<file path="src/rtl/spi_host_ctrl_pkg.sv">
// Shared definitions for the SPI host register front end: bus register addresses,
// STATUS/CTRL bit positions and the transaction FSM state encoding.
package spi_host_ctrl_pkg;

    localparam logic [1:0] AddrData   = 2'd0;
    localparam logic [1:0] AddrStatus = 2'd1;
    localparam logic [1:0] AddrCtrl   = 2'd2;
    localparam logic [1:0] AddrClkdiv = 2'd3;

    // STATUS bit positions
    localparam int unsigned StatTxFull     = 0;
    localparam int unsigned StatTxEmpty    = 1;
    localparam int unsigned StatRxFull     = 2;
    localparam int unsigned StatRxEmpty    = 3;
    localparam int unsigned StatXferActive = 4;
    localparam int unsigned StatRxOverrun  = 5;
    localparam int unsigned StatTxOverflow = 6;

    // CTRL bit positions
    localparam int unsigned CtrlCpol  = 0;
    localparam int unsigned CtrlCpha  = 1;
    localparam int unsigned CtrlRun   = 2;
    localparam int unsigned CtrlIrqEn = 3;

    typedef enum logic [2:0] {
        StIdle,
        StIssue,
        StWaitStart,
        StWaitDone,
        StCapture
    } state_e;

endpackage

</file>
<file path="src/rtl/spi_host_ctrl_if.sv">
// 8-bit peripheral bus between the CPU side (master) and the SPI host controller (slave).
//   addr   2-bit register address      wr_en/rd_en  one-cycle strobes
//   wdata  write data                  rdata        registered read data (cycle after rd_en)
//   irq    level interrupt
interface spi_host_ctrl_if;
    logic [1:0] addr;
    logic       wr_en;
    logic       rd_en;
    logic [7:0] wdata;
    logic [7:0] rdata;
    logic       irq;

    modport master (output addr, wr_en, rd_en, wdata, input rdata, irq);
    modport slave  (input addr, wr_en, rd_en, wdata, output rdata, irq);
endinterface

</file>
<file path="src/rtl/spi_host_ctrl_fifo.sv">
// Synchronous show-ahead FIFO used for the TX and RX byte queues.
//   clock, reset_n   system clock, async active-low reset (pointers only)
//   push_i, wdata_i  write request and data; dropped when full unless a pop lands same cycle
//   pop_i            read request; ignored when empty
//   rdata_o          head entry, combinational
//   full_o, empty_o  occupancy flags
module spi_host_ctrl_fifo #(
    parameter int unsigned Width = 8,
    parameter int unsigned Depth = 4,
    parameter int unsigned Aw    = 2
) (
    input  logic             clock,
    input  logic             reset_n,
    input  logic             push_i,
    input  logic [Width-1:0] wdata_i,
    input  logic             pop_i,
    output logic [Width-1:0] rdata_o,
    output logic             full_o,
    output logic             empty_o
);
    // One extra pointer bit distinguishes full from empty.
    logic [Aw:0]      wptr_q, rptr_q;
    logic [Width-1:0] mem_q [Depth];
    logic             do_push, do_pop;

    assign full_o  = (wptr_q[Aw] != rptr_q[Aw]) && (wptr_q[Aw-1:0] == rptr_q[Aw-1:0]);
    assign empty_o = (wptr_q == rptr_q);
    assign do_pop  = pop_i && !empty_o;
    // A pop in the same cycle frees the slot, so a push into a full FIFO still lands.
    assign do_push = push_i && (!full_o || do_pop);
    assign rdata_o = mem_q[rptr_q[Aw-1:0]];

    always_ff @(posedge clock or negedge reset_n) begin
        if (!reset_n) begin
            wptr_q <= '0;
            rptr_q <= '0;
        end else begin
            if (do_push) wptr_q <= wptr_q + {{Aw{1'b0}}, 1'b1};
            if (do_pop)  rptr_q <= rptr_q + {{Aw{1'b0}}, 1'b1};
        end
    end

    always_ff @(posedge clock) begin
        if (do_push) mem_q[wptr_q[Aw-1:0]] <= wdata_i;
    end
endmodule

</file>
<file path="src/rtl/spi_host_ctrl.sv">
// CPU-facing register front end for spi_core. Queues TX/RX bytes, issues one-byte
// transactions to spi_core and captures the received byte when each one completes.
//   clock, reset_n      system clock, async active-low reset
//   bus                 peripheral bus (slave side): DATA/STATUS/CTRL/CLKDIV registers, irq
//   spi_enable_o        one-cycle start pulse to spi_core
//   spi_cpol_o/cpha_o   CTRL mode bits; spi_cont_o tied low
//   spi_clk_div_o       CLKDIV register
//   spi_tx_data_o       TX FIFO head
//   spi_busy_i          spi_core busy (high out of spi_core reset)
//   spi_rx_data_i       byte received by spi_core
module spi_host_ctrl
    import spi_host_ctrl_pkg::*;
#(
    parameter int unsigned FIFO_DEPTH = 4,
    parameter int unsigned FIFO_AW    = 2
) (
    input  logic                  clock,
    input  logic                  reset_n,
    spi_host_ctrl_if.slave        bus,
    output logic                  spi_enable_o,
    output logic                  spi_cpol_o,
    output logic                  spi_cpha_o,
    output logic                  spi_cont_o,
    output logic [7:0]            spi_clk_div_o,
    output logic [7:0]            spi_tx_data_o,
    input  logic                  spi_busy_i,
    input  logic [7:0]            spi_rx_data_i
);
    state_e     state_q, state_d;
    logic [3:0] ctrl_q, ctrl_d;
    logic [7:0] clkdiv_q, clkdiv_d;
    logic [7:0] rdata_q, rdata_d;
    logic       rx_overrun_q, rx_overrun_d;
    logic       tx_overflow_q, tx_overflow_d;

    logic       wr_data, rd_data, wr_status;
    logic       tx_pop, rx_push;
    logic       tx_full, tx_empty, rx_full, rx_empty;
    logic [7:0] rx_head;
    logic       xfer_active;
    logic [7:0] status;

    assign wr_data   = bus.wr_en && (bus.addr == AddrData);
    assign rd_data   = bus.rd_en && (bus.addr == AddrData);
    assign wr_status = bus.wr_en && (bus.addr == AddrStatus);
    assign tx_pop    = (state_q == StIssue);
    assign rx_push   = (state_q == StCapture);

    spi_host_ctrl_fifo #(.Width(8), .Depth(FIFO_DEPTH), .Aw(FIFO_AW)) u_tx_fifo (
        .clock   (clock),
        .reset_n (reset_n),
        .push_i  (wr_data),
        .wdata_i (bus.wdata),
        .pop_i   (tx_pop),
        .rdata_o (spi_tx_data_o),
        .full_o  (tx_full),
        .empty_o (tx_empty)
    );

    spi_host_ctrl_fifo #(.Width(8), .Depth(FIFO_DEPTH), .Aw(FIFO_AW)) u_rx_fifo (
        .clock   (clock),
        .reset_n (reset_n),
        .push_i  (rx_push),
        .wdata_i (spi_rx_data_i),
        .pop_i   (rd_data),
        .rdata_o (rx_head),
        .full_o  (rx_full),
        .empty_o (rx_empty)
    );

    assign xfer_active = (state_q != StIdle);
    assign status = {1'b0, tx_overflow_q, rx_overrun_q, xfer_active,
                     rx_empty, rx_full, tx_empty, tx_full};

    // Register writes, sticky flags (set wins over W1C) and read mux.
    always_comb begin
        ctrl_d        = ctrl_q;
        clkdiv_d      = clkdiv_q;
        rdata_d       = rdata_q;
        tx_overflow_d = tx_overflow_q;
        rx_overrun_d  = rx_overrun_q;

        if (bus.wr_en && (bus.addr == AddrCtrl))   ctrl_d   = bus.wdata[3:0];
        if (bus.wr_en && (bus.addr == AddrClkdiv)) clkdiv_d = bus.wdata;

        if (wr_status && bus.wdata[StatTxOverflow]) tx_overflow_d = 1'b0;
        if (wr_status && bus.wdata[StatRxOverrun])  rx_overrun_d  = 1'b0;
        if (wr_data && tx_full && !tx_pop)          tx_overflow_d = 1'b1;
        // RX full implies not empty, so a bus read here always frees a slot.
        if (rx_push && rx_full && !rd_data)         rx_overrun_d  = 1'b1;

        if (bus.rd_en) begin
            unique case (bus.addr)
                AddrData:   rdata_d = rx_empty ? 8'h00 : rx_head;
                AddrStatus: rdata_d = status;
                AddrCtrl:   rdata_d = {4'b0000, ctrl_q};
                default:    rdata_d = clkdiv_q;
            endcase
        end
    end

    always_comb begin
        state_d      = state_q;
        spi_enable_o = 1'b0;
        unique case (state_q)
            StIdle: begin
                if (ctrl_q[CtrlRun] && !tx_empty && !spi_busy_i) state_d = StIssue;
            end
            StIssue: begin
                spi_enable_o = 1'b1;
                state_d      = StWaitStart;
            end
            StWaitStart: if (spi_busy_i)  state_d = StWaitDone;
            StWaitDone:  if (!spi_busy_i) state_d = StCapture;
            StCapture:   state_d = StIdle;
            default:     state_d = StIdle;
        endcase
    end

    always_ff @(posedge clock or negedge reset_n) begin
        if (!reset_n) begin
            state_q       <= StIdle;
            ctrl_q        <= '0;
            clkdiv_q      <= '0;
            rdata_q       <= '0;
            tx_overflow_q <= 1'b0;
            rx_overrun_q  <= 1'b0;
        end else begin
            state_q       <= state_d;
            ctrl_q        <= ctrl_d;
            clkdiv_q      <= clkdiv_d;
            rdata_q       <= rdata_d;
            tx_overflow_q <= tx_overflow_d;
            rx_overrun_q  <= rx_overrun_d;
        end
    end

    assign bus.rdata     = rdata_q;
    assign bus.irq       = ctrl_q[CtrlIrqEn] & (!rx_empty | rx_overrun_q | (tx_empty & !xfer_active));
    assign spi_cpol_o    = ctrl_q[CtrlCpol];
    assign spi_cpha_o    = ctrl_q[CtrlCpha];
    assign spi_cont_o    = 1'b0;
    assign spi_clk_div_o = clkdiv_q;
endmodule

</file>
<file path="src/flat_wrapper.sv">
// flat-port wrapper written by rule: the top's interface ports become plain ports
module spi_host_ctrl_flat import spi_host_ctrl_pkg::*;
#(
    parameter int unsigned FIFO_DEPTH = 4,
    parameter int unsigned FIFO_AW    = 2
)
  (clock, reset_n, spi_enable_o, spi_cpol_o, spi_cpha_o, spi_cont_o, spi_clk_div_o, spi_tx_data_o, spi_busy_i, spi_rx_data_i, bus_addr, bus_wr_en, bus_rd_en, bus_wdata, bus_rdata, bus_irq);
  spi_host_ctrl_if bus_i ();
  input  logic clock;
  input  logic reset_n;
  output logic spi_enable_o;
  output logic spi_cpol_o;
  output logic spi_cpha_o;
  output logic spi_cont_o;
  output logic [7:0] spi_clk_div_o;
  output logic [7:0] spi_tx_data_o;
  input  logic spi_busy_i;
  input  logic [7:0] spi_rx_data_i;
  input wire logic [$bits(bus_i.addr)-1:0] bus_addr;
  input wire logic [$bits(bus_i.wr_en)-1:0] bus_wr_en;
  input wire logic [$bits(bus_i.rd_en)-1:0] bus_rd_en;
  input wire logic [$bits(bus_i.wdata)-1:0] bus_wdata;
  output wire logic [$bits(bus_i.rdata)-1:0] bus_rdata;
  output wire logic [$bits(bus_i.irq)-1:0] bus_irq;
  assign bus_i.addr = bus_addr;
  assign bus_i.wr_en = bus_wr_en;
  assign bus_i.rd_en = bus_rd_en;
  assign bus_i.wdata = bus_wdata;
  assign bus_rdata = bus_i.rdata;
  assign bus_irq = bus_i.irq;
  spi_host_ctrl #(.FIFO_DEPTH(FIFO_DEPTH), .FIFO_AW(FIFO_AW)) u_core (.clock(clock), .reset_n(reset_n), .bus(bus_i), .spi_enable_o(spi_enable_o), .spi_cpol_o(spi_cpol_o), .spi_cpha_o(spi_cpha_o), .spi_cont_o(spi_cont_o), .spi_clk_div_o(spi_clk_div_o), .spi_tx_data_o(spi_tx_data_o), .spi_busy_i(spi_busy_i), .spi_rx_data_i(spi_rx_data_i));
endmodule
</file>
<file path="config.mk">
export PLATFORM = asap7
export DESIGN_NAME = spi_host_ctrl_flat
export DESIGN_NICKNAME = d
export VERILOG_FILES = /design/src/rtl/spi_host_ctrl_pkg.sv /design/src/rtl/spi_host_ctrl_if.sv /design/src/rtl/spi_host_ctrl_fifo.sv /design/src/rtl/spi_host_ctrl.sv /design/src/flat_wrapper.sv
export SDC_FILE = /design/constraint.sdc
export NUM_CORES = 1
export LEC_CHECK = 0
export BUFFER_PORTS_ARGS = -buffer_cell BUFx4_ASAP7_75t_R
export CAP_MARGIN = 20
export CORE_UTILIZATION = 30
export CORNER = BC
export CTS_BUF_LIST = BUFx4_ASAP7_75t_R
export CTS_CLUSTER_SIZE = 8
export DETAILED_ROUTE_END_ITERATION = 10
export GPL_TIMING_DRIVEN = 0
export SLEW_MARGIN = 10
export SYNTH_ARGS = -nofsm -noshare
export SYNTH_HDL_FRONTEND = slang
export SYNTH_HIERARCHICAL = 1
export SYNTH_MINIMUM_KEEP_SIZE = 0
export SYNTH_SLANG_ARGS = --single-unit
</file>
<file path="constraint.sdc">
# times in ps, capacitances in fF
create_clock -name clock -period 281 [get_ports clock]
set_input_delay 0 -clock clock [delete_from_list [all_inputs] [get_ports clock]]
set_output_delay 0 -clock clock [all_outputs]
set_load 2 [all_outputs]
</file>
<file path="asap7_excerpts/config.mk">
# Excerpt of asap7/config.mk
# The design's config.mk overrides what is set with ?=.
export DONT_USE_CELLS          = *x1p*_ASAP7* *xp*_ASAP7*
export DONT_USE_CELLS          += SDF* ICG*
export IO_PLACER_H             ?= M4
export IO_PLACER_V             ?= M5
export MIN_ROUTING_LAYER       ?= M2
export MIN_CLK_ROUTING_LAYER   ?= M4
export MAX_ROUTING_LAYER       ?= M7
</file>
<file path="asap7_excerpts/tech.lef">
# Excerpt of asap7/lef/asap7_tech_1x_201209.lef
LAYER M2
  TYPE ROUTING ;
  DIRECTION HORIZONTAL ;
  WIDTH 0.018 ;
  PITCH 0.045 0.036 ;
END M2
LAYER M3
  TYPE ROUTING ;
  DIRECTION VERTICAL ;
  PITCH 0.036 ;
  WIDTH 0.018 ;
END M3
LAYER M4
  TYPE ROUTING ;
  DIRECTION HORIZONTAL ;
  PITCH 0.048 ;
  WIDTH 0.024 ;
END M4
LAYER M5
  TYPE ROUTING ;
  DIRECTION VERTICAL ;
  PITCH 0.048 ;
  WIDTH 0.024 ;
END M5
LAYER M6
  TYPE ROUTING ;
  DIRECTION HORIZONTAL ;
  PITCH 0.064 ;
  WIDTH 0.032 ;
END M6
LAYER M7
  TYPE ROUTING ;
  DIRECTION VERTICAL ;
  PITCH 0.064 ;
  WIDTH 0.032 ;
  TYPE ROUTING ;
  DIRECTION VERTICAL ;
END M7
# Excerpt of asap7/lef/asap7sc7p5t_28_R_1x_220121a.lef
SITE asap7sc7p5t
  CLASS CORE ;
  SIZE 0.054 BY 0.270 ;
END asap7sc7p5t
</file>
<file path="asap7_excerpts/setRC.tcl">
# Excerpt of asap7/setRC.tcl
# kohm/um and fF/um, for estimates until the routed wires are extracted.
set_layer_rc -layer M2 -resistance 4.62311E-02 -capacitance 1.84542E-01
set_layer_rc -layer M3 -resistance 3.63251E-02 -capacitance 1.53955E-01
set_layer_rc -layer M4 -resistance 2.03083E-02 -capacitance 1.89434E-01
set_layer_rc -layer M5 -resistance 1.93005E-02 -capacitance 1.71593E-01
set_layer_rc -layer M6 -resistance 1.18619E-02 -capacitance 1.76146E-01
set_layer_rc -layer M7 -resistance 1.25311E-02 -capacitance 1.47030E-01
set_wire_rc -signal -resistance 3.23151E-02 -capacitance 1.73323E-01
set_wire_rc -clock -resistance 5.13971E-02 -capacitance 1.44549E-01
</file>
<file path="asap7_excerpts/cells.lib">
/* Parts of the Liberty data used for synthesis and timing (excerpt, values as in the source).
   Cells: for some kinds of gate, the type with the most instances after synthesis of run 1. It also
   covers part of the worst setup path after synthesis of run 1. Some of that path's arcs have their
   delay table, with only the index points near the path's slews and loads. Of an arc's conditions,
   only those that set its delay on the path are kept. Further tables are examples, with their first
   few index points only. Units and nominal conditions, the same in each file, are given once. Other
   cells, attributes and tables are omitted. */
/* asap7/lib/NLDM/asap7sc7p5t_AO_RVT_FF_nldm_211120.lib.gz */
library (asap7sc7p5t_AO_RVT_FF_nldm_211120) {
  delay_model : table_lookup;
  capacitive_load_unit (1,ff);
  leakage_power_unit : "1pW";
  time_unit : "1ps";
  voltage_unit : "1V";
  nom_temperature : 0;
  nom_voltage : 0.77;
  operating_conditions (PVT_0P77V_0C) {
    process : 1;
    temperature : 0;
    voltage : 0.77;
  }
  lu_table_template (delay_template_7x7_x1) {
    variable_1 : input_net_transition;
    variable_2 : total_output_net_capacitance;
  }
  cell (AO21x1_ASAP7_75t_R) {
    area : 0.08748;
    leakage_power () {
      value : 82.0151;
    }
    pin (Y) {
      direction : output;
      function : "(A1 * A2) + (B)";
    }
    pin (A1) {
      direction : input;
      capacitance : 0.620008;
      rise_capacitance : 0.620008;
      fall_capacitance : 0.611597;
    }
    pin (A2) {
      direction : input;
      capacitance : 0.634173;
      rise_capacitance : 0.634173;
      fall_capacitance : 0.634001;
    }
    pin (B) {
      direction : input;
      capacitance : 0.634463;
      rise_capacitance : 0.626818;
      fall_capacitance : 0.634463;
    }
  }
  cell (AOI21x1_ASAP7_75t_R) {
    area : 0.11664;
    pin (Y) {
      direction : output;
      function : "(!A1 * !B) + (!A2 * !B)";
      timing () {
        related_pin : "B";
        timing_sense : negative_unate;
        timing_type : combinational;
        when : "(A1 * !A2)";
        cell_rise (delay_template_7x7_x1) {
          index_1 ("5, 10, 20, 40");
          index_2 ("0.36, 0.72, 1.44");
          values ( \
            "6.58224, 7.57425, 9.47029", \
            "8.05003, 9.04459, 10.9626", \
            "10.1169, 11.4443, 13.8547", \
            "12.9424, 14.6526, 17.8209" \
          );
        }
      }
    }
    pin (A1) {
      direction : input;
      capacitance : 1.23979;
      rise_capacitance : 1.22328;
      fall_capacitance : 1.23979;
    }
    pin (A2) {
      direction : input;
      capacitance : 1.08977;
      rise_capacitance : 1.08884;
      fall_capacitance : 1.08977;
    }
    pin (B) {
      direction : input;
      capacitance : 1.24162;
      rise_capacitance : 1.24162;
      fall_capacitance : 1.23913;
    }
  }
}
/* asap7/lib/NLDM/asap7sc7p5t_INVBUF_RVT_FF_nldm_220122.lib.gz */
library (asap7sc7p5t_INVBUF_RVT_FF_nldm_211120) {
  lu_table_template (delay_template_7x7_x1) {
    variable_1 : input_net_transition;
    variable_2 : total_output_net_capacitance;
  }
  cell (BUFx2_ASAP7_75t_R) {
    area : 0.0729;
    pin (Y) {
      direction : output;
      function : "A";
      timing () {
        related_pin : "A";
        timing_sense : positive_unate;
        timing_type : combinational;
        cell_fall (delay_template_7x7_x1) {
          index_1 ("10, 20");
          index_2 ("2.88, 5.76, 11.52");
          values ( \
            "17.2451, 21.0313, 27.9712", \
            "20.3794, 24.1683, 31.066" \
          );
        }
      }
    }
    pin (A) {
      direction : input;
      capacitance : 0.577042;
      rise_capacitance : 0.577042;
      fall_capacitance : 0.576706;
    }
  }
  cell (INVx1_ASAP7_75t_R) {
    area : 0.04374;
    leakage_power () {
      value : 32.6162;
    }
    pin (Y) {
      direction : output;
      function : "!A";
    }
    pin (A) {
      direction : input;
      capacitance : 0.683716;
      rise_capacitance : 0.683678;
      fall_capacitance : 0.683716;
    }
  }
}
/* asap7/lib/NLDM/asap7sc7p5t_OA_RVT_FF_nldm_211120.lib.gz */
library (asap7sc7p5t_OA_RVT_FF_nldm_211120) {
  lu_table_template (delay_template_7x7_x1) {
    variable_1 : input_net_transition;
    variable_2 : total_output_net_capacitance;
  }
  cell (OA211x2_ASAP7_75t_R) {
    area : 0.11664;
    pin (Y) {
      direction : output;
      function : "(A1 * B * C) + (A2 * B * C)";
      timing () {
        related_pin : "B";
        timing_sense : positive_unate;
        timing_type : combinational;
        when : "(A1 * !A2 * C)";
        cell_rise (delay_template_7x7_x1) {
          index_1 ("5, 10, 20");
          index_2 ("1.44, 2.88");
          values ( \
            "19.9853, 22.859", \
            "21.0047, 23.8775", \
            "23.1398, 26.0131" \
          );
        }
      }
    }
    pin (A1) {
      direction : input;
      capacitance : 0.541166;
      rise_capacitance : 0.536639;
      fall_capacitance : 0.541166;
    }
    pin (A2) {
      direction : input;
      capacitance : 0.570419;
      rise_capacitance : 0.570067;
      fall_capacitance : 0.570419;
    }
    pin (B) {
      direction : input;
      capacitance : 0.437017;
      rise_capacitance : 0.437017;
      fall_capacitance : 0.430291;
    }
    pin (C) {
      direction : input;
      capacitance : 0.447261;
      rise_capacitance : 0.447261;
      fall_capacitance : 0.439142;
    }
  }
}
/* asap7/lib/NLDM/asap7sc7p5t_SIMPLE_RVT_FF_nldm_211120.lib.gz */
library (asap7sc7p5t_SIMPLE_RVT_FF_nldm_250407) {
  lu_table_template (delay_template_7x7) {
    variable_1 : input_net_transition;
    variable_2 : total_output_net_capacitance;
  }
  power_lut_template (power_template_7x7) {
    variable_1 : input_transition_time;
    variable_2 : total_output_net_capacitance;
  }
  cell (AND3x1_ASAP7_75t_R) {
    area : 0.08748;
    cell_leakage_power : 64.4823;
    leakage_power () {
      value : 64.4823;
    }
    pin (Y) {
      direction : output;
      function : "(A * B * C)";
      internal_power () {
        related_pin : "C";
        rise_power (power_template_7x7) {
          index_1 ("5, 10");
          index_2 ("0.72, 1.44, 2.88");
          values ( \
            "0.362125, 0.371959, 0.383826", \
            "0.351447, 0.361175, 0.373079" \
          );
        }
      }
    }
    pin (A) {
      direction : input;
      capacitance : 0.653322;
      rise_capacitance : 0.652422;
      fall_capacitance : 0.653322;
    }
    pin (B) {
      direction : input;
      capacitance : 0.612447;
      rise_capacitance : 0.612447;
      fall_capacitance : 0.601276;
    }
    pin (C) {
      direction : input;
      capacitance : 0.645417;
      rise_capacitance : 0.645417;
      fall_capacitance : 0.633478;
    }
  }
  cell (NAND2x1_ASAP7_75t_R) {
    area : 0.08748;
    pin (Y) {
      direction : output;
      function : "(!A) + (!B)";
      timing () {
        related_pin : "B";
        timing_sense : negative_unate;
        timing_type : combinational;
        cell_rise (delay_template_7x7) {
          index_1 ("20, 40");
          index_2 ("0.72, 1.44, 2.88");
          values ( \
            "10.0462, 12.84, 17.2648", \
            "13.3297, 16.99, 22.7989" \
          );
        }
      }
    }
    pin (A) {
      direction : input;
      capacitance : 1.07898;
      rise_capacitance : 1.07898;
      fall_capacitance : 1.04531;
    }
    pin (B) {
      direction : input;
      capacitance : 1.08055;
      rise_capacitance : 1.07894;
      fall_capacitance : 1.08055;
    }
  }
  cell (NOR2x1_ASAP7_75t_R) {
    area : 0.08748;
    cell_leakage_power : 45.8729;
    leakage_power () {
      value : 45.8729;
    }
    pin (Y) {
      direction : output;
      function : "(!A * !B)";
    }
    pin (A) {
      direction : input;
      capacitance : 1.08944;
      rise_capacitance : 1.05275;
      fall_capacitance : 1.08944;
    }
    pin (B) {
      direction : input;
      capacitance : 1.10419;
      rise_capacitance : 1.10419;
      fall_capacitance : 1.10223;
    }
  }
}
/* asap7/lib/NLDM/asap7sc7p5t_SEQ_RVT_FF_nldm_220123.lib */
library (asap7sc7p5t_SEQ_RVT_FF_nldm_220123) {
  lu_table_template (delay_template_7x7) {
    variable_1 : input_net_transition;
    variable_2 : total_output_net_capacitance;
  }
  power_lut_template (passive_power_template_7x1) {
    variable_1 : input_transition_time;
  }
  cell (DFFASRHQNx1_ASAP7_75t_R) {
    area : 0.37908;
    pin (QN) {
      direction : output;
      function : "IQN";
      timing () {
        related_pin : "CLK";
        timing_sense : non_unate;
        timing_type : rising_edge;
        cell_fall (delay_template_7x7) {
          index_1 ("5, 10, 20");
          index_2 ("0.72, 1.44");
          values ( \
            "36.5224, 40.4407", \
            "38.0546, 41.9779", \
            "40.8568, 44.7739" \
          );
        }
      }
    }
    pin (CLK) {
      direction : input;
      capacitance : 0.503152;
      rise_capacitance : 0.503152;
      fall_capacitance : 0.502958;
    }
    pin (D) {
      direction : input;
      capacitance : 0.623429;
      rise_capacitance : 0.623429;
      fall_capacitance : 0.620511;
    }
    pin (RESETN) {
      direction : input;
      capacitance : 0.802909;
      rise_capacitance : 0.802909;
      fall_capacitance : 0.800303;
    }
    pin (SETN) {
      direction : input;
      capacitance : 1.16446;
      rise_capacitance : 1.16211;
      fall_capacitance : 1.16446;
    }
    ff (IQN,IQNN) {
      clear : "!SETN";
      clocked_on : "CLK";
      next_state : "!D";
      preset : "!RESETN";
    }
  }
  cell (DFFHQNx1_ASAP7_75t_R) {
    area : 0.2916;
    leakage_power () {
      value : 150.698;
    }
    pin (QN) {
      direction : output;
      function : "IQN";
    }
    pin (CLK) {
      direction : input;
      capacitance : 0.52201;
      rise_capacitance : 0.517449;
      fall_capacitance : 0.52201;
      internal_power () {
        when : "(!D * !QN)";
        fall_power (passive_power_template_7x1) {
          index_1 ("5, 10");
          values ( \
            "0.729938, 0.724046" \
          );
        }
      }
    }
    pin (D) {
      direction : input;
      capacitance : 0.62135;
      rise_capacitance : 0.62135;
      fall_capacitance : 0.619256;
    }
    ff (IQN,IQNN) {
      clocked_on : "CLK";
      next_state : "!D";
    }
  }
}
</file>
# Word-level counts from Yosys, hierarchy flattened
# Memory sizes are Yosys's and may differ from the RTL's.
# Cells that the tools add are included.
[word_totals] mem_bits_rw=64 wordCells=86 in_bits=23 regBits=37 n_memories=2
[mem_list] memory="u_core.u_rx_fifo.mem_q" words=4 word_bits=8 read_ports=1 rd_ports_with_merged_regs=0 wr=1 line="spi_host_ctrl_fifo.sv:23" text="logic [Width-1:0] mem_q [Depth];"
[mem_list] memory="u_core.u_tx_fifo.mem_q" words=4 word_bits=8 read_ports=1 rd_ports_with_merged_regs=0 wr=1 line="spi_host_ctrl_fifo.sv:23"
[op_classes] bitwise_logic=4 n_eq_ne=16 n_mux=15 n_addsub=4 n_reduce_logical=35
[op_table] operator="8-bit case mux with 3 select lines" n=1
[op_table] operator="1-bit logical AND" n=19
[op_table] operator="3-bit by 1-bit adder with 3-bit output, second input constant" n=4
[op_table] operator="3-bit case mux with 4 select lines" n=1
[op_table] operator="1-bit two-way mux" n=9
[op_table] operator="3-bit two-way mux" n=3
[op_table] operator="1-bit zero test" n=8
[op_table] operator="8-bit two-way mux" n=1
[op_table] operator="3-bit by 2-bit == test with 1-bit output, second input constant" n=2
[op_table] operator="3-bit == test" n=2
[op_table] operator="2-bit == test" n=2
[op_table] operator="2-bit == test, second input constant" n=2
[op_table] operator="2-bit != test, second input constant" n=2
[op_table] operator="2-bit nonzero test" n=2
[op_table] operator="3-bit by 1-bit == test with 1-bit output, second input constant" n=1
[op_table] operator="3-bit == test, second input constant" n=1
[op_table] operator="3-bit zero test" n=1
[op_table] operator="3-bit AND reduction" n=1
[op_table] operator="3-bit nonzero test" n=1
[op_table] operator="1-bit bitwise AND" n=2
[op_table] operator="2-bit by 1-bit == test with 1-bit output, second input constant" n=1
[op_table] operator="2-bit zero test" n=1
[op_table] operator="1-bit logical OR" n=2
[op_table] operator="1-bit != test" n=2
[op_table] operator="2 further kinds" n=3

# Logic depth before layout (Yosys ltp)
# Gate-level depths: netlist of run 1.
[depth] ltp_word=7 depth_mapped=9

# Hierarchy
# The synthesis of run 1 kept the hierarchy.
[by_module_without_submodules] module="spi_host_ctrl_fifo" area_per_inst_um2=28.591 cells_each=227 n_inst=2
[by_module_without_submodules] module="spi_host_ctrl" area_per_inst_um2=20.995 cells_each=157 n_inst=1

# Least setup slack after synthesis of run 1
# Ideal clock, no wire load.
[synth_timing] path_type="reg-to-reg" from="reg u_core.u_rx_fifo.rptr_q[1]" to="reg u_core.rdata_q[7] (netlist: u_core/bus.rdata[7])" synth_period_minus_slack_ps=205.5 arrival_ps=190.4 path_slack_ps=75.5 stages_incl_launch_ff=10 setup_ps=15.1 cell_sequence="DFFASRHQNx1 > BUFx6f > BUFx2 > NAND2x1 > OA211x2 > AO21x1 > INVx1 > OR4x1 > OA211x2 > AOI21x1"
[synth_via] elab_chain_cells=3 elab_cells_between_ends=4 cone_classes="eq/ne (1); mux (2); memory (1)"
[synth_rtl] item="start: declaration" line="spi_host_ctrl_fifo.sv:22" text="logic [Aw:0] wptr_q, rptr_q;"
[synth_rtl] item="start signal: assignment" line="spi_host_ctrl_fifo.sv:39" text="if (do_pop) rptr_q <= rptr_q + {{Aw{1'b0}}, 1'b1};"
[synth_rtl] item="memory 4 x 8 bit"
[synth_rtl] item="named net u_core.rx_head[7]" line="spi_host_ctrl.sv:39" text="logic [7:0] rx_head;"
[synth_rtl] item="8-bit two-way mux" line="spi_host_ctrl.sv:94" text="AddrData: rdata_d = rx_empty ? 8'h00 : rx_head;"
[synth_rtl] item="8-bit case mux with 3 select lines" line="spi_host_ctrl.sv:93" text="unique case (bus.addr)"
[synth_rtl] item="end signal: assignment" line="spi_host_ctrl.sv:132" text="rdata_q <= rdata_d;"
[synth_rtl] item="end: declaration" line="spi_host_ctrl.sv:32" text="logic [7:0] rdata_q, rdata_d;"
# The timed path passes the listed nets, and every way through them passes these cells.
# A chain may end at the register's enable or synchronous reset.

# Final worst setup path of run 1
[layout_timing] from="reg u_core.u_rx_fifo.rptr_q[1]" to="out bus_irq"
[layout_via] elab_chain_cells=5
[layout_rtl] item="3-bit == test" line="spi_host_ctrl_fifo.sv:27" text="assign empty_o = (wptr_q == rptr_q);"
[layout_rtl] item="named net u_core.rx_empty" line="spi_host_ctrl.sv:38" text="logic tx_full, tx_empty, rx_full, rx_empty;"
[layout_rtl] item="1-bit zero test" line="spi_host_ctrl.sv:139" text="assign bus.irq = ctrl_q[CtrlIrqEn] & (!rx_empty | rx_overrun_q | (tx_empty & !xfer_active));"
[layout_rtl] item="1-bit OR (2 in a row)" line="spi_host_ctrl.sv:139"
[layout_rtl] item="1-bit bitwise AND" line="spi_host_ctrl.sv:139"
[layout_rtl] item="end: declaration" line="flat_wrapper.sv:24" text="output wire logic [$bits(bus_i.irq)-1:0] bus_irq;"
# The timed path passes the listed nets, and every way through them passes these cells.

# Use of the excerpt's cells after synthesis of run 1
[synth_cell_usage] cell="INVx1" n=109 total_area_um2=4.768
[synth_cell_usage] cell="AND3x1" n=66 total_area_um2=5.774
[synth_cell_usage] cell="DFFHQNx1" n=64 total_area_um2=18.662
[synth_cell_usage] cell="AO21x1" n=60 total_area_um2=5.249
[synth_cell_usage] cell="DFFASRHQNx1" n=37 total_area_um2=14.026
[synth_cell_usage] cell="NOR2x1" n=32 total_area_um2=2.799
[synth_cell_usage] cell="NAND2x1" n=26 total_area_um2=2.274
[synth_cell_usage] cell="OA211x2" n=21 total_area_um2=2.449
[synth_cell_usage] cell="BUFx2" n=18 total_area_um2=1.312
[synth_cell_usage] cell="AOI21x1" n=4 total_area_um2=0.467
[synth_cell_usage] cell="other types (26)" n=174 total_area_um2=20.397
[synth_cell_usage] cell="total" n=611 total_area_um2=78.178

# Slew, load and delay along the worst setup path after synthesis of run 1
# Ideal clock, no wire load.
[synth_launch] path_type="reg-to-reg" launch_clk_at_ps=0.0
[synth_path_arcs] cell="DFFASRHQNx1" pins="CLK to QN" edges="rise to fall" in_slew_ps=0.0 load_cap_fF=1.33 arc_delay_ps=38.3 out_arrival_ps=38.3
[synth_path_arcs] cell="BUFx6f" pins="A to Y" edges="fall to fall" in_slew_ps=18.3 load_cap_fF=8.21 arc_delay_ps=18.7 out_arrival_ps=57.0
[synth_path_arcs] cell="BUFx2" pins="A to Y" edges="fall to fall" in_slew_ps=10.6 load_cap_fF=10.90 arc_delay_ps=27.4 out_arrival_ps=84.5
[synth_path_arcs] cell="NAND2x1" pins="B to Y" edges="fall to rise" in_slew_ps=29.7 load_cap_fF=0.44 arc_delay_ps=10.4 out_arrival_ps=94.8
[synth_path_arcs] cell="OA211x2" pins="B to Y" edges="rise to rise" in_slew_ps=11.3 load_cap_fF=0.63 arc_delay_ps=19.7 out_arrival_ps=114.5
[synth_path_arcs] cell="AO21x1" pins="B to Y" edges="rise to rise" in_slew_ps=7.8 load_cap_fF=0.68 arc_delay_ps=11.1 out_arrival_ps=125.6
[synth_path_arcs] cell="INVx1" pins="A to Y" edges="rise to fall" in_slew_ps=7.8 load_cap_fF=0.63 arc_delay_ps=5.1 out_arrival_ps=130.7
[synth_path_arcs] cell="OR4x1" pins="D to Y" edges="fall to fall" in_slew_ps=5.6 load_cap_fF=0.43 arc_delay_ps=24.4 out_arrival_ps=155.1
[synth_path_arcs] cell="OA211x2" pins="B to Y" edges="fall to fall" in_slew_ps=8.6 load_cap_fF=1.24 arc_delay_ps=26.3 out_arrival_ps=181.4
[synth_path_arcs] cell="AOI21x1" pins="B to Y" edges="fall to rise" in_slew_ps=10.8 load_cap_fF=0.62 arc_delay_ps=9.0 out_arrival_ps=190.4
[synth_path_end] arrival_ps=190.4 required_time_ps=265.9 path_slack_ps=75.5

==> results.toml, run 1 <==
[status]
outcome = "finished, violations left"
violations = "hold timing"

[worst_setup_path]
critPathLaunchType = "flop"
crit_arrival_ps = 248
r2r_cells = 9
critical_path_class = "flop to output pin"
cp-end-kind = "output pin"
cp_slowest_cell = "DFFASRHQNx1"
r2r_slack_ps = 56
slowest_delay_ps = 45
r2r-end = "u_core/bus.rdata[7]$_DFFE_PN0P_"
crit_fanout = 9
rr_startpoint = "u_core/u_rx_fifo/rptr_q[0]$_DFFE_PN0P_"
required_ps = 281
path_cells = "BUFx6f > XOR2x1 > OR3x1 > INVx1 > NAND2x1 > AO21x1 > AND2x2 > BUFx4"

[route]
via_per_inst = 6.34
vias = 5670
detail-route-antenna-nets = 0
dr.pass1.iters = 4
route.m4.wl_microns = 110
routed-wl-m3_microns = 855
wire_per_inst_microns = 1.96
dr.first_iter.drc_count = 138
drcViolationCount = 0
wl_m2_microns = 753
wl_microns = 1750
routed.top_layer = "M5"

[hold_path]
hp-class = "input pin to async pin"

[die]
die_h_microns = 18.1
rows = 59
start_util = 0.305
ioPinCount = 52
die_area_sq_um = 329
coreArea_sq_um = 256
dieWidth_microns = 18.1

[place]
place_congestion = 0.534
dpl_worst_slack_ps = 62.5
port_buffers = 49
place_inst = 812
place_hpwl_microns = 1240

[logic_synthesis]
synth_seq_area_share = 0.418
ys_types = 36
syn_inst = 611
avgSynthCellArea_sq_um = 0.128
ys_ff_latch = 101
synth-warning-count = 35
syn_area_sq_um = 78.2

[timing]
drv_slew = 0
worstMarginPinSlew_ps = 145
period_needed_ps = 248
fin_setup_tns_ps = 0
final.period_utilization = 0.882
finalWorstSetupSlack_ps = 33.0
rsz0062_at_grt = "no"
fmax_ghz = 4.03
hold_viol = 2
max_slew_margin = 0.547
whs_ps = -0.282
setup_violations = 0
fin_skew_ps = 5.13

[global_routing]
grt_pass1_vias = 5097
grt_overflow = 0
grt_pass1_wl_microns = 2680
track_usage = 0.0653
grt_max_degree = 38

[layout]
area_growth_pct = 21.8
mostFrequentLayoutCell = "INVx1"
mostFrequentLayoutCells = "109 x INVx1, 84 x BUFx2, 66 x AND3x1"
final_util = 0.372
layout.cells.non_filler = 894
num_antenna_cells = 0
nets = 794
fillers = 1276
layout-drive-gt1-share = 0.371

[clock_tree]
cts_max_level = 3
clockBufferDepth = 2
cts_buffers = 9
cts_setup_buffers = 0
clk-insertion-delay-late_ps = 53
clock-sinks = 101
cts-root-buf = "BUFx4"
tritoncts = "done"
clk_pin_slew_worst_paths_ps = 23

[job]
maxCapViolCount = 0

[pwr]
ir_worst_vdd_uv = 11200
p_total_mw = 2.89
leakagePower_nw = 56.1
cellPowerDensity_mw_per_mm2 = 30400
cells in the mapped netlist:
cell,count,area [sq um]
INVx1,109,4.77
AND3x1,66,5.77
DFFHQNx1,64,18.7
AO21x1,60,5.25
AO21x2,38,3.88
DFFASRHQNx1,37,14.0
NOR2x1,32,2.80
OR3x1,28,2.45
NAND2x1,26,2.27
OA21x2,26,2.65
OA211x2,21,2.45
BUFx2,18,1.31
BUFx6f,12,1.75
XNOR2x2,10,1.60
AND2x2,6,0.525
BUFx12f,6,1.57
NAND2x2,6,0.875
AND4x1,4,0.408
AOI21x1,4,0.467
BUFx3,4,0.350
OAI21x1,4,0.467
OR4x1,4,0.408
XNOR2x1,4,0.700
XOR2x2,4,0.642
AO221x1,3,0.437
TIEHIx1,3,0.131
NOR2x2,2,0.292
XOR2x1,2,0.350
AND2x4,1,0.146
AO32x1,1,0.117
AOI22x1,1,0.146
INVx2,1,0.0583
NOR3x1,1,0.160
OA22x2,1,0.146
OR2x2,1,0.0875
TIELOx1,1,0.0437
state kept, by name, summed over array words and instances (netlist names):
signal	flops
u_core/u_rx_fifo/wptr_q	3
u_core/u_rx_fifo/mem_q	32
u_core/bus.rdata	8
u_core/ctrl_q	4
u_core/u_rx_fifo/rptr_q	3
u_core/u_tx_fifo/mem_q	32
u_core/tx_overflow_q	1
u_core/rx_overrun_q	1
u_core/spi_clk_div_o	8
u_core/u_tx_fifo/rptr_q	3
u_core/state_q	3
u_core/u_tx_fifo/wptr_q	3
cell type report:
class / instances / area [sq um] / area share
timing repair buffer: 115 / 9.81 / 0.103
buffer: 40 / 4.99 / 0.0523
clock inverter: 6 / 1.31 / 0.0138
tap: 118 / 3.44 / 0.0361
sequential: 101 / 32.7 / 0.343
inverter: 110 / 4.83 / 0.0507
multi-input combinational: 356 / 35.5 / 0.373
clock buffer: 10 / 1.02 / 0.0107
tie: 38 / 1.66 / 0.0174
power breakdown:
group,leakage [nW],internal (mW),total (mW),switching (mW)
logic,40.3,0.843,1.56,0.715
registers,14.4,0.875,0.999,0.123
clock network,1.42,0.110,0.336,0.226
how the worst max path moves through the flow:
stage / startpoint / end / slack [ps] / cells past startpoint
floorplan: u_core/u_rx_fifo/rptr_q[1]$_DFFE_PN0P_ / u_core/bus.rdata[7]$_DFFE_PN0P_ / 76 / 9
CTS: u_core/u_rx_fifo/rptr_q[1]$_DFFE_PN0P_ / bus_irq / 30 / 8
global placement: u_core/u_rx_fifo/rptr_q[1]$_DFFE_PN0P_ / u_core/bus.rdata[7]$_DFFE_PN0P_ / 61 / 9
detailed placement: u_core/u_rx_fifo/rptr_q[0]$_DFFE_PN0P_ / u_core/bus.rdata[7]$_DFFE_PN0P_ / 62 / 9
finish: u_core/u_rx_fifo/rptr_q[1]$_DFFE_PN0P_ / bus_irq / 33 / 8
global route: u_core/u_rx_fifo/rptr_q[1]$_DFFE_PN0P_ / bus_irq / 22 / 8
metrics by stage:
| stage | hold slack [ps] | cell area, sq um |
|---|---|---|
| global placement | 14.5 | 88.1 |
| global route | 0.394 | 95.3 |
| CTS | 0.145 | 95.1 |
| detailed placement | 14.0 | 88.1 |
| finish | -0.282 | 95.3 |
| floorplan | -16.9 | 79.7 |
per-layer routing:
metal,track usage,vias up
M5,0.0117,0
M3,0.131,247
M6,0,0
M4,0.0170,33
M2,0.158,3134
M7,0,-
M1,-,2256
worst max-delay path, delay by kind of cell, from the launching register on:
| kind | cells | cell delay [ps] |
|---|---|---|
| buffers and inverters | 3 | 61 |
| AND/OR/NAND/NOR | 3 | 52 |
| flip-flops | 1 | 45 |
| XOR/XNOR | 1 | 20 |
| AO/OA/AOI/OAI | 1 | 17 |
cell families (layout without fill, tap and decap cells):
group / count (synthesis) / after routing / share of synthesized area
XOR/XNOR: 20 / 20 / 0.0421
other: 4 / 38 / 0.00224
buffers and inverters: 150 / 281 / 0.126
AND/OR/NAND/NOR: 177 / 177 / 0.207
flip-flops: 101 / 101 / 0.418
AO/OA/AOI/OAI: 159 / 159 / 0.205
repair_timing:
| action | 4_1_cts | 5_1_grt |
|---|---|---|
| hold buffers | 64 | 2 |
| resized for setup | 0 | 0 |
| endpoints found under the hold margin | 129 | 2 |
No activity file was read; power rests on OpenSTA's default activity.
==> run 2, diff against run 1 <==
CORE_MARGIN = 1   (was unset)
SYNTH_HIERARCHICAL = unset   (was 1)
SYNTH_MINIMUM_KEEP_SIZE = unset   (was 0)
==> run 2 against run 1 <==
Net effect:
- the flow now finishes without violations
- core utilization up 0.14 points
- design area decreased by 3.3%
- sequential share of layout area up 1.2 points
- synthesized area shrank 4.2%
- via count down 10%
- synthesized cell count down 10%
- cell count is 5.5% lower
- critical endpoint unchanged
- clock skew fell by 0.67 ps
- first-iteration DRC count down 53%
- flip-flop and latch count stayed put
==> results.toml, run 2 <==
[status]
outcome = "finished, final reports clean"

[die]
ioPinCount = 52
start_util = 0.303
die_area_sq_um = 317
die_h_microns = 17.8
coreArea_sq_um = 247
dieWidth_microns = 17.8
rows = 58

[timing]
fmax_ghz = 4.54
whs_ps = 2.33
fin_skew_ps = 4.46
period_needed_ps = 220
final.period_utilization = 0.783
hold_viol = 0
finalWorstSetupSlack_ps = 60.9
setup_violations = 0
drv_slew = 0
worstMarginPinSlew_ps = 134
max_slew_margin = 0.582
rsz0062_at_grt = "no"
fin_setup_tns_ps = 0

[clock_tree]
clk-insertion-delay-late_ps = 51
tritoncts = "done"
cts-root-buf = "BUFx4"
clk_pin_slew_worst_paths_ps = 23
cts_buffers = 9
postCtsResizedCells = 0
clock-sinks = 101
clockBufferDepth = 2
cts_max_level = 3

[worst_setup_path]
r2r-end = "u_core.u_rx_fifo.mem_q[2][6]$_DFFE_PP_"
rr_startpoint = "u_core.u_rx_fifo.wptr_q[2]$_DFFE_PN0P_"
crit_arrival_ps = 220
crit_fanout = 5
worstSetupEndpoint = "bus_irq"
r2r_cells = 7
r2r_slack_ps = 74
critPathLaunchType = "flop"
cp-end-kind = "output pin"
critical_path_class = "flop to output pin"
required_ps = 281
critPathLaunch = "u_core.u_tx_fifo.wptr_q[0]$_DFFE_PN0P_"

[route]
wire_per_inst_microns = 1.83
detail-route-antenna-nets = 0
drcViolationCount = 0
wl_microns = 1550
dr.first_iter.drc_count = 65
via_per_inst = 6.03
vias = 5097
dr.pass1.iters = 3

[layout]
layout-drive-gt1-share = 0.436
fin_area_sq_um = 92.1
fillers = 1247
mostFrequentLayoutCells = "98 x NAND2x1, 94 x BUFx2, 75 x OA21x2"
mostFrequentLayoutCell = "NAND2x1"
layout.cells.non_filler = 845
area_growth_pct = 23.0
nets = 747
num_antenna_cells = 0
final_util = 0.373

[logic_synthesis]
syn_area_sq_um = 74.9
synthDominantCellAreaShare = 0.249
synth-simple-area-share = 0.201
synth_largest_area_cell = "DFFHQNx1"
synth_seq_area_share = 0.436
synth.area.top_cells = "DFFHQNx1 25%, DFFASRHQNx1 19%, NAND2x1 11%"
synth_compound_area_frac = 0.230
synth_comb_area_leader = "compound AO/OA/AOI/OAI gates"
async_reset_ff_frac = 0.366
yosysMostFrequentCell = "NAND2x1"
ys_ff_latch = 101
ys_types = 37
avgSynthCellArea_sq_um = 0.137
synth_adder_area_share = 0
synth_common_cells = "98 x NAND2x1, 75 x OA21x2, 64 x DFFHQNx1, 59 x INVx1, 42 x AO21x1"
syn_inst = 548
synth-xor-area-share = 0.0399
ys.flop_type = "DFFHQNx1"
synth-warning-count = 1

[global_routing]
track_usage = 0.0605
grt_pass1_vias = 4814
grt_pass1_wl_microns = 2460
grt_max_degree = 38
grt_overflow = 0

[pwr]
p_total_mw = 2.91
leakagePower_nw = 53.8
cellPowerDensity_mw_per_mm2 = 31600
ir_worst_vdd_uv = 10600

[place]
port_buffers = 48
placed_area_sq_um = 84.8
place_hpwl_microns = 1130
dpl_worst_slack_ps = 78.0
place_congestion = 0.531
place_inst = 748

[job]
maxCapViolCount = 0

[hold_path]
hp-class = "input pin to flop"
hold_start = "bus_addr[0]"
-- run 2: report_power, final --
group	switching (mW)	total [mW]	leakage [nW]	internal, mW
logic	0.613	1.49	39.1	0.873
clock network	0.193	0.284	1.04	0.0908
registers	0.198	1.14	13.6	0.946
-- run 2: cell families (layout without fill, tap and decap cells) --
family / after synthesis / after routing
and+or+nand+nor: 168 / 168
AOI/OAI and AO/OA: 161 / 161
DFF: 101 / 101
buffers and inverters: 98 / 243
xor gates and xnor gates: 18 / 18
other: 2 / 38
-- run 2: timing repair --
item,CTS,global route
endpoints found under the hold margin,128,1
hold buffers,80,1
setup buffers,0,0
-- run 2: worst min path at each step --
| stage | endpoint | slack [ps] | depth (start not counted) |
|---|---|---|---|
| floorplan | u_core.bus.rdata[0]$_DFFE_PN0P_ | -17 | 0 |
| global placement | u_core.spi_clk_div_o[6]$_DFFE_PN0P_ | 16 | 1 |
| detailed placement | u_core.spi_clk_div_o[6]$_DFFE_PN0P_ | 16 | 1 |
| CTS | u_core.tx_overflow_q$_DFFE_PN0P_ | 1 | 4 |
| global route | u_core.tx_overflow_q$_DFFE_PN0P_ | 0.9 | 4 |
| finish | u_core.tx_overflow_q$_DFFE_PN0P_ | 2 | 4 |
-- run 2: area by class of cell --
cell class | count | area [sq um] | share of cell area
inverters | 61 | 2.71 | 0.0294
clock inverters | 7 | 0.525 | 0.00570
plain buffers | 37 | 4.16 | 0.0451
tie cells | 38 | 1.66 | 0.0180
multi-input cells | 347 | 35.3 | 0.383
flip-flops and latches | 101 | 32.7 | 0.355
well taps | 116 | 3.38 | 0.0367
repair buffers | 129 | 10.8 | 0.117
clock buffers | 9 | 0.919 | 0.00997
-- run 2: metal layers --
| metal | wire (microns) | GRT usage | vias to the layer above |
|---|---|---|---|
| M1 | - | - | 2094 |
| M5 | 24 | 0.0110 | 0 |
| M4 | 92 | 0.0187 | 29 |
| M7 | 0 | 0 | - |
| M2 | 646 | 0.138 | 2800 |
| M3 | 781 | 0.126 | 174 |
| M6 | 0 | 0 | 0 |
-- run 2: critical path, cell delays in order, from the launching register on --
cell	delay (ps)
DFFASRHQNx1	59
XNOR2x2	32
AND2x2	19
NAND2x1	12
OA21x2	19
NOR2x1	6
BUFx4	21
==> run 3, diff against run 2 <==
clock period = 200 ps   (was 281 ps; I/O delays follow)
==> run 3 against run 2 <==
Net effect:
- clock power increased by 40%
- die area is the same
- design area rose by 2.2%
- clock-buffer cell count unchanged
- power increased by 44%
- global-route usage is essentially flat
- critical path depth rose by 2
- register-to-register slack worse by 74 ps
- combinational power is 46% higher
- non-clock buffer count up 17
- sequential share of layout area decreased by 0.75 points
- the flow now finishes with violations (setup timing)
==> results.toml, run 3 (synthesis gave the netlist of run 2 again) <==
[place]
place_hpwl_microns = 1130
dpl_worst_slack_ps = -3.04
port_buffers = 48
place_congestion = 0.531

[global_routing]
grt_pass1_wl_microns = 2470
track_usage = 0.0609
grt_pass1_vias = 4827
grt_overflow = 0
grt_max_degree = 38

[layout]
nets = 764
mostFrequentLayoutCell = "NAND2x1"
layout-drive-gt1-share = 0.452
mostFrequentLayoutCells = "97 x NAND2x1, 83 x BUFx2, 75 x OA21x2"
num_antenna_cells = 0
area_growth_pct = 25.6
final_util = 0.381

[worst_setup_path]
crit_buf_inv = 4
critPathLaunchType = "flop"
required_ps = 238
critical_path_class = "flop to flop"
cp_slowest_cell = "DFFASRHQNx1"
path_delay_family = "buffers and inverters"
slowest_delay_ps = 45
r2r-end = "u_core.u_tx_fifo.wptr_q[2]$_DFFE_PN0P_"
r2r_slack_ps = -0.2
crit_fanout = 6
rr_startpoint = "u_core.u_tx_fifo.rptr_q[1]$_DFFE_PN0P_"
cp-end-kind = "flop"
path_cells = "BUFx6f > XNOR2x1 > BUFx3 > AND3x4 > AO211x2 > BUFx6f > BUFx12f > XOR2x1"
crit_top_cell = "BUFx6f"
critPathLaunch = "u_core.u_tx_fifo.rptr_q[1]$_DFFE_PN0P_"
crit_arrival_ps = 238
r2r_cells = 8

[clock_tree]
cts_buffers = 9
clk_pin_slew_worst_paths_ps = 25
clockBufferDepth = 2
cts_max_level = 3
tritoncts = "done"
cts-root-buf = "BUFx4"
clock-sinks = 101
clk-insertion-delay-late_ps = 52

[die]
die_h_microns = 17.8
dieWidth_microns = 17.8
ioPinCount = 52
die_area_sq_um = 317
start_util = 0.303
coreArea_sq_um = 247
rows = 58

[timing]
fmax_ghz = 4.99
period_needed_ps = 200
rsz0062_at_grt = "yes"
worstMarginPinSlew_ps = 142
hold_viol = 0
drv_slew = 0
whs_ps = 1.39
fin_skew_ps = 4.57
max_slew_margin = 0.555
final.period_utilization = 1.00
finalWorstSetupSlack_ps = -0.206
setup_violations = 2

[route]
detail-route-antenna-nets = 0
wl_m2_microns = 648
via_per_inst = 6.08
drcViolationCount = 0
vias = 5243
dr.pass1.iters = 2
dr.first_iter.drc_count = 58
wire_per_inst_microns = 1.83
routed-wl-m3_microns = 809
wl_microns = 1580
route.m4.wl_microns = 95

[status]
violations = "setup timing"
outcome = "finished, violations left"

[hold_path]
hold_start = "bus_addr[0]"
hp-class = "input pin to flop"
hold_end = "u_core.tx_overflow_q$_DFFE_PN0P_"
whs_path_depth = 4

[pwr]
ir_worst_vdd_uv = 15100
cellPowerDensity_mw_per_mm2 = 44500
leakagePower_nw = 56.6

[job]
maxCapViolCount = 0
## run 3: cell count changes in the layout (fill, tap and decap cells not counted)
cell and change:
AND3x4 +1, NAND2x2 +1, BUFx4 -1, BUFx3 +28, AND2x2 -2, INVx2 +1, INVx1 -1, BUFx2 -11
AND2x4 +2, BUFx6f +1, NAND2x1 -1, AND3x2 -1
## run 3: tightest hold or removal path: stages
cell and delay [ps]:
BUFx3 13, BUFx2 21, AND4x1 25, OAI22x1 7
## run 3: layout make-up
type,count,area [sq um]
plain buffers,35,4.02
clock buffers,9,0.919
clock inverters,7,0.525
fillers,1245,153
inverters,61,2.73
multi-input cells,347,35.5
flip-flops and latches,101,32.7
well taps,116,3.38
tie cells,38,1.66
repair buffers,148,12.6
## run 3: per-stage QoR
| stage | total power [mW] | instances | cell area, sq um | setup TNS [ps] |
|---|---|---|---|---|
| after floorplan | 3.30 | 584 | 76.5 | 0 |
| after CTS | 4.18 | 848 | 92.7 | -6.98 |
| after detailed placement | 3.66 | 748 | 84.8 | -22.2 |
| after global routing | 4.34 | 862 | 94.1 | -161 |
| after global placement | 3.65 | 748 | 84.8 | -15.6 |
| final | 4.19 | 862 | 94.1 | -0.218 |
## run 3: layer usage
layer / part of all wire / up-vias / track usage
M3: 0.51 / 186 / 0.128
M2: 0.41 / 2898 / 0.138
M5: 0.015 / 0 / 0.0110
M6: 0 / 0 / 0
M1: - / 2130 / -
M7: 0 / - / 0
M4: 0.060 / 29 / 0.0183
## run 3: power by group
group / switching, mW / leakage (nW) / internal (mW)
logic: 0.892 / 42.0 / 1.29
clock network: 0.272 / 1.04 / 0.128
registers: 0.276 / 13.6 / 1.33
## run 3: worst max-delay path by stage
stage / slack [ps] / end / cells after the start
after global placement: -3 / u_core.u_tx_fifo.mem_q[2][6]$_DFFE_PP_ / 6
after detailed placement: -3 / u_core.u_tx_fifo.mem_q[2][7]$_DFFE_PP_ / 6
after floorplan: 8 / u_core.u_tx_fifo.mem_q[2][6]$_DFFE_PP_ / 6
after CTS: -5 / bus_irq / 7
final: -0.2 / u_core.u_tx_fifo.wptr_q[2]$_DFFE_PN0P_ / 8
after global routing: -9 / bus_irq / 7
## run 3: repair_timing
| action | CTS | global route |
|---|---|---|
| setup endpoints to repair | 16 | 29 |
| pin swaps | 2 | 3 |
| setup buffers | 12 | 13 |
| endpoints found under the hold margin | 128 | 1 |
| hold buffers | 72 | 1 |
| cloned | 0 | 2 |
| gates resized for setup | 9 | 6 |
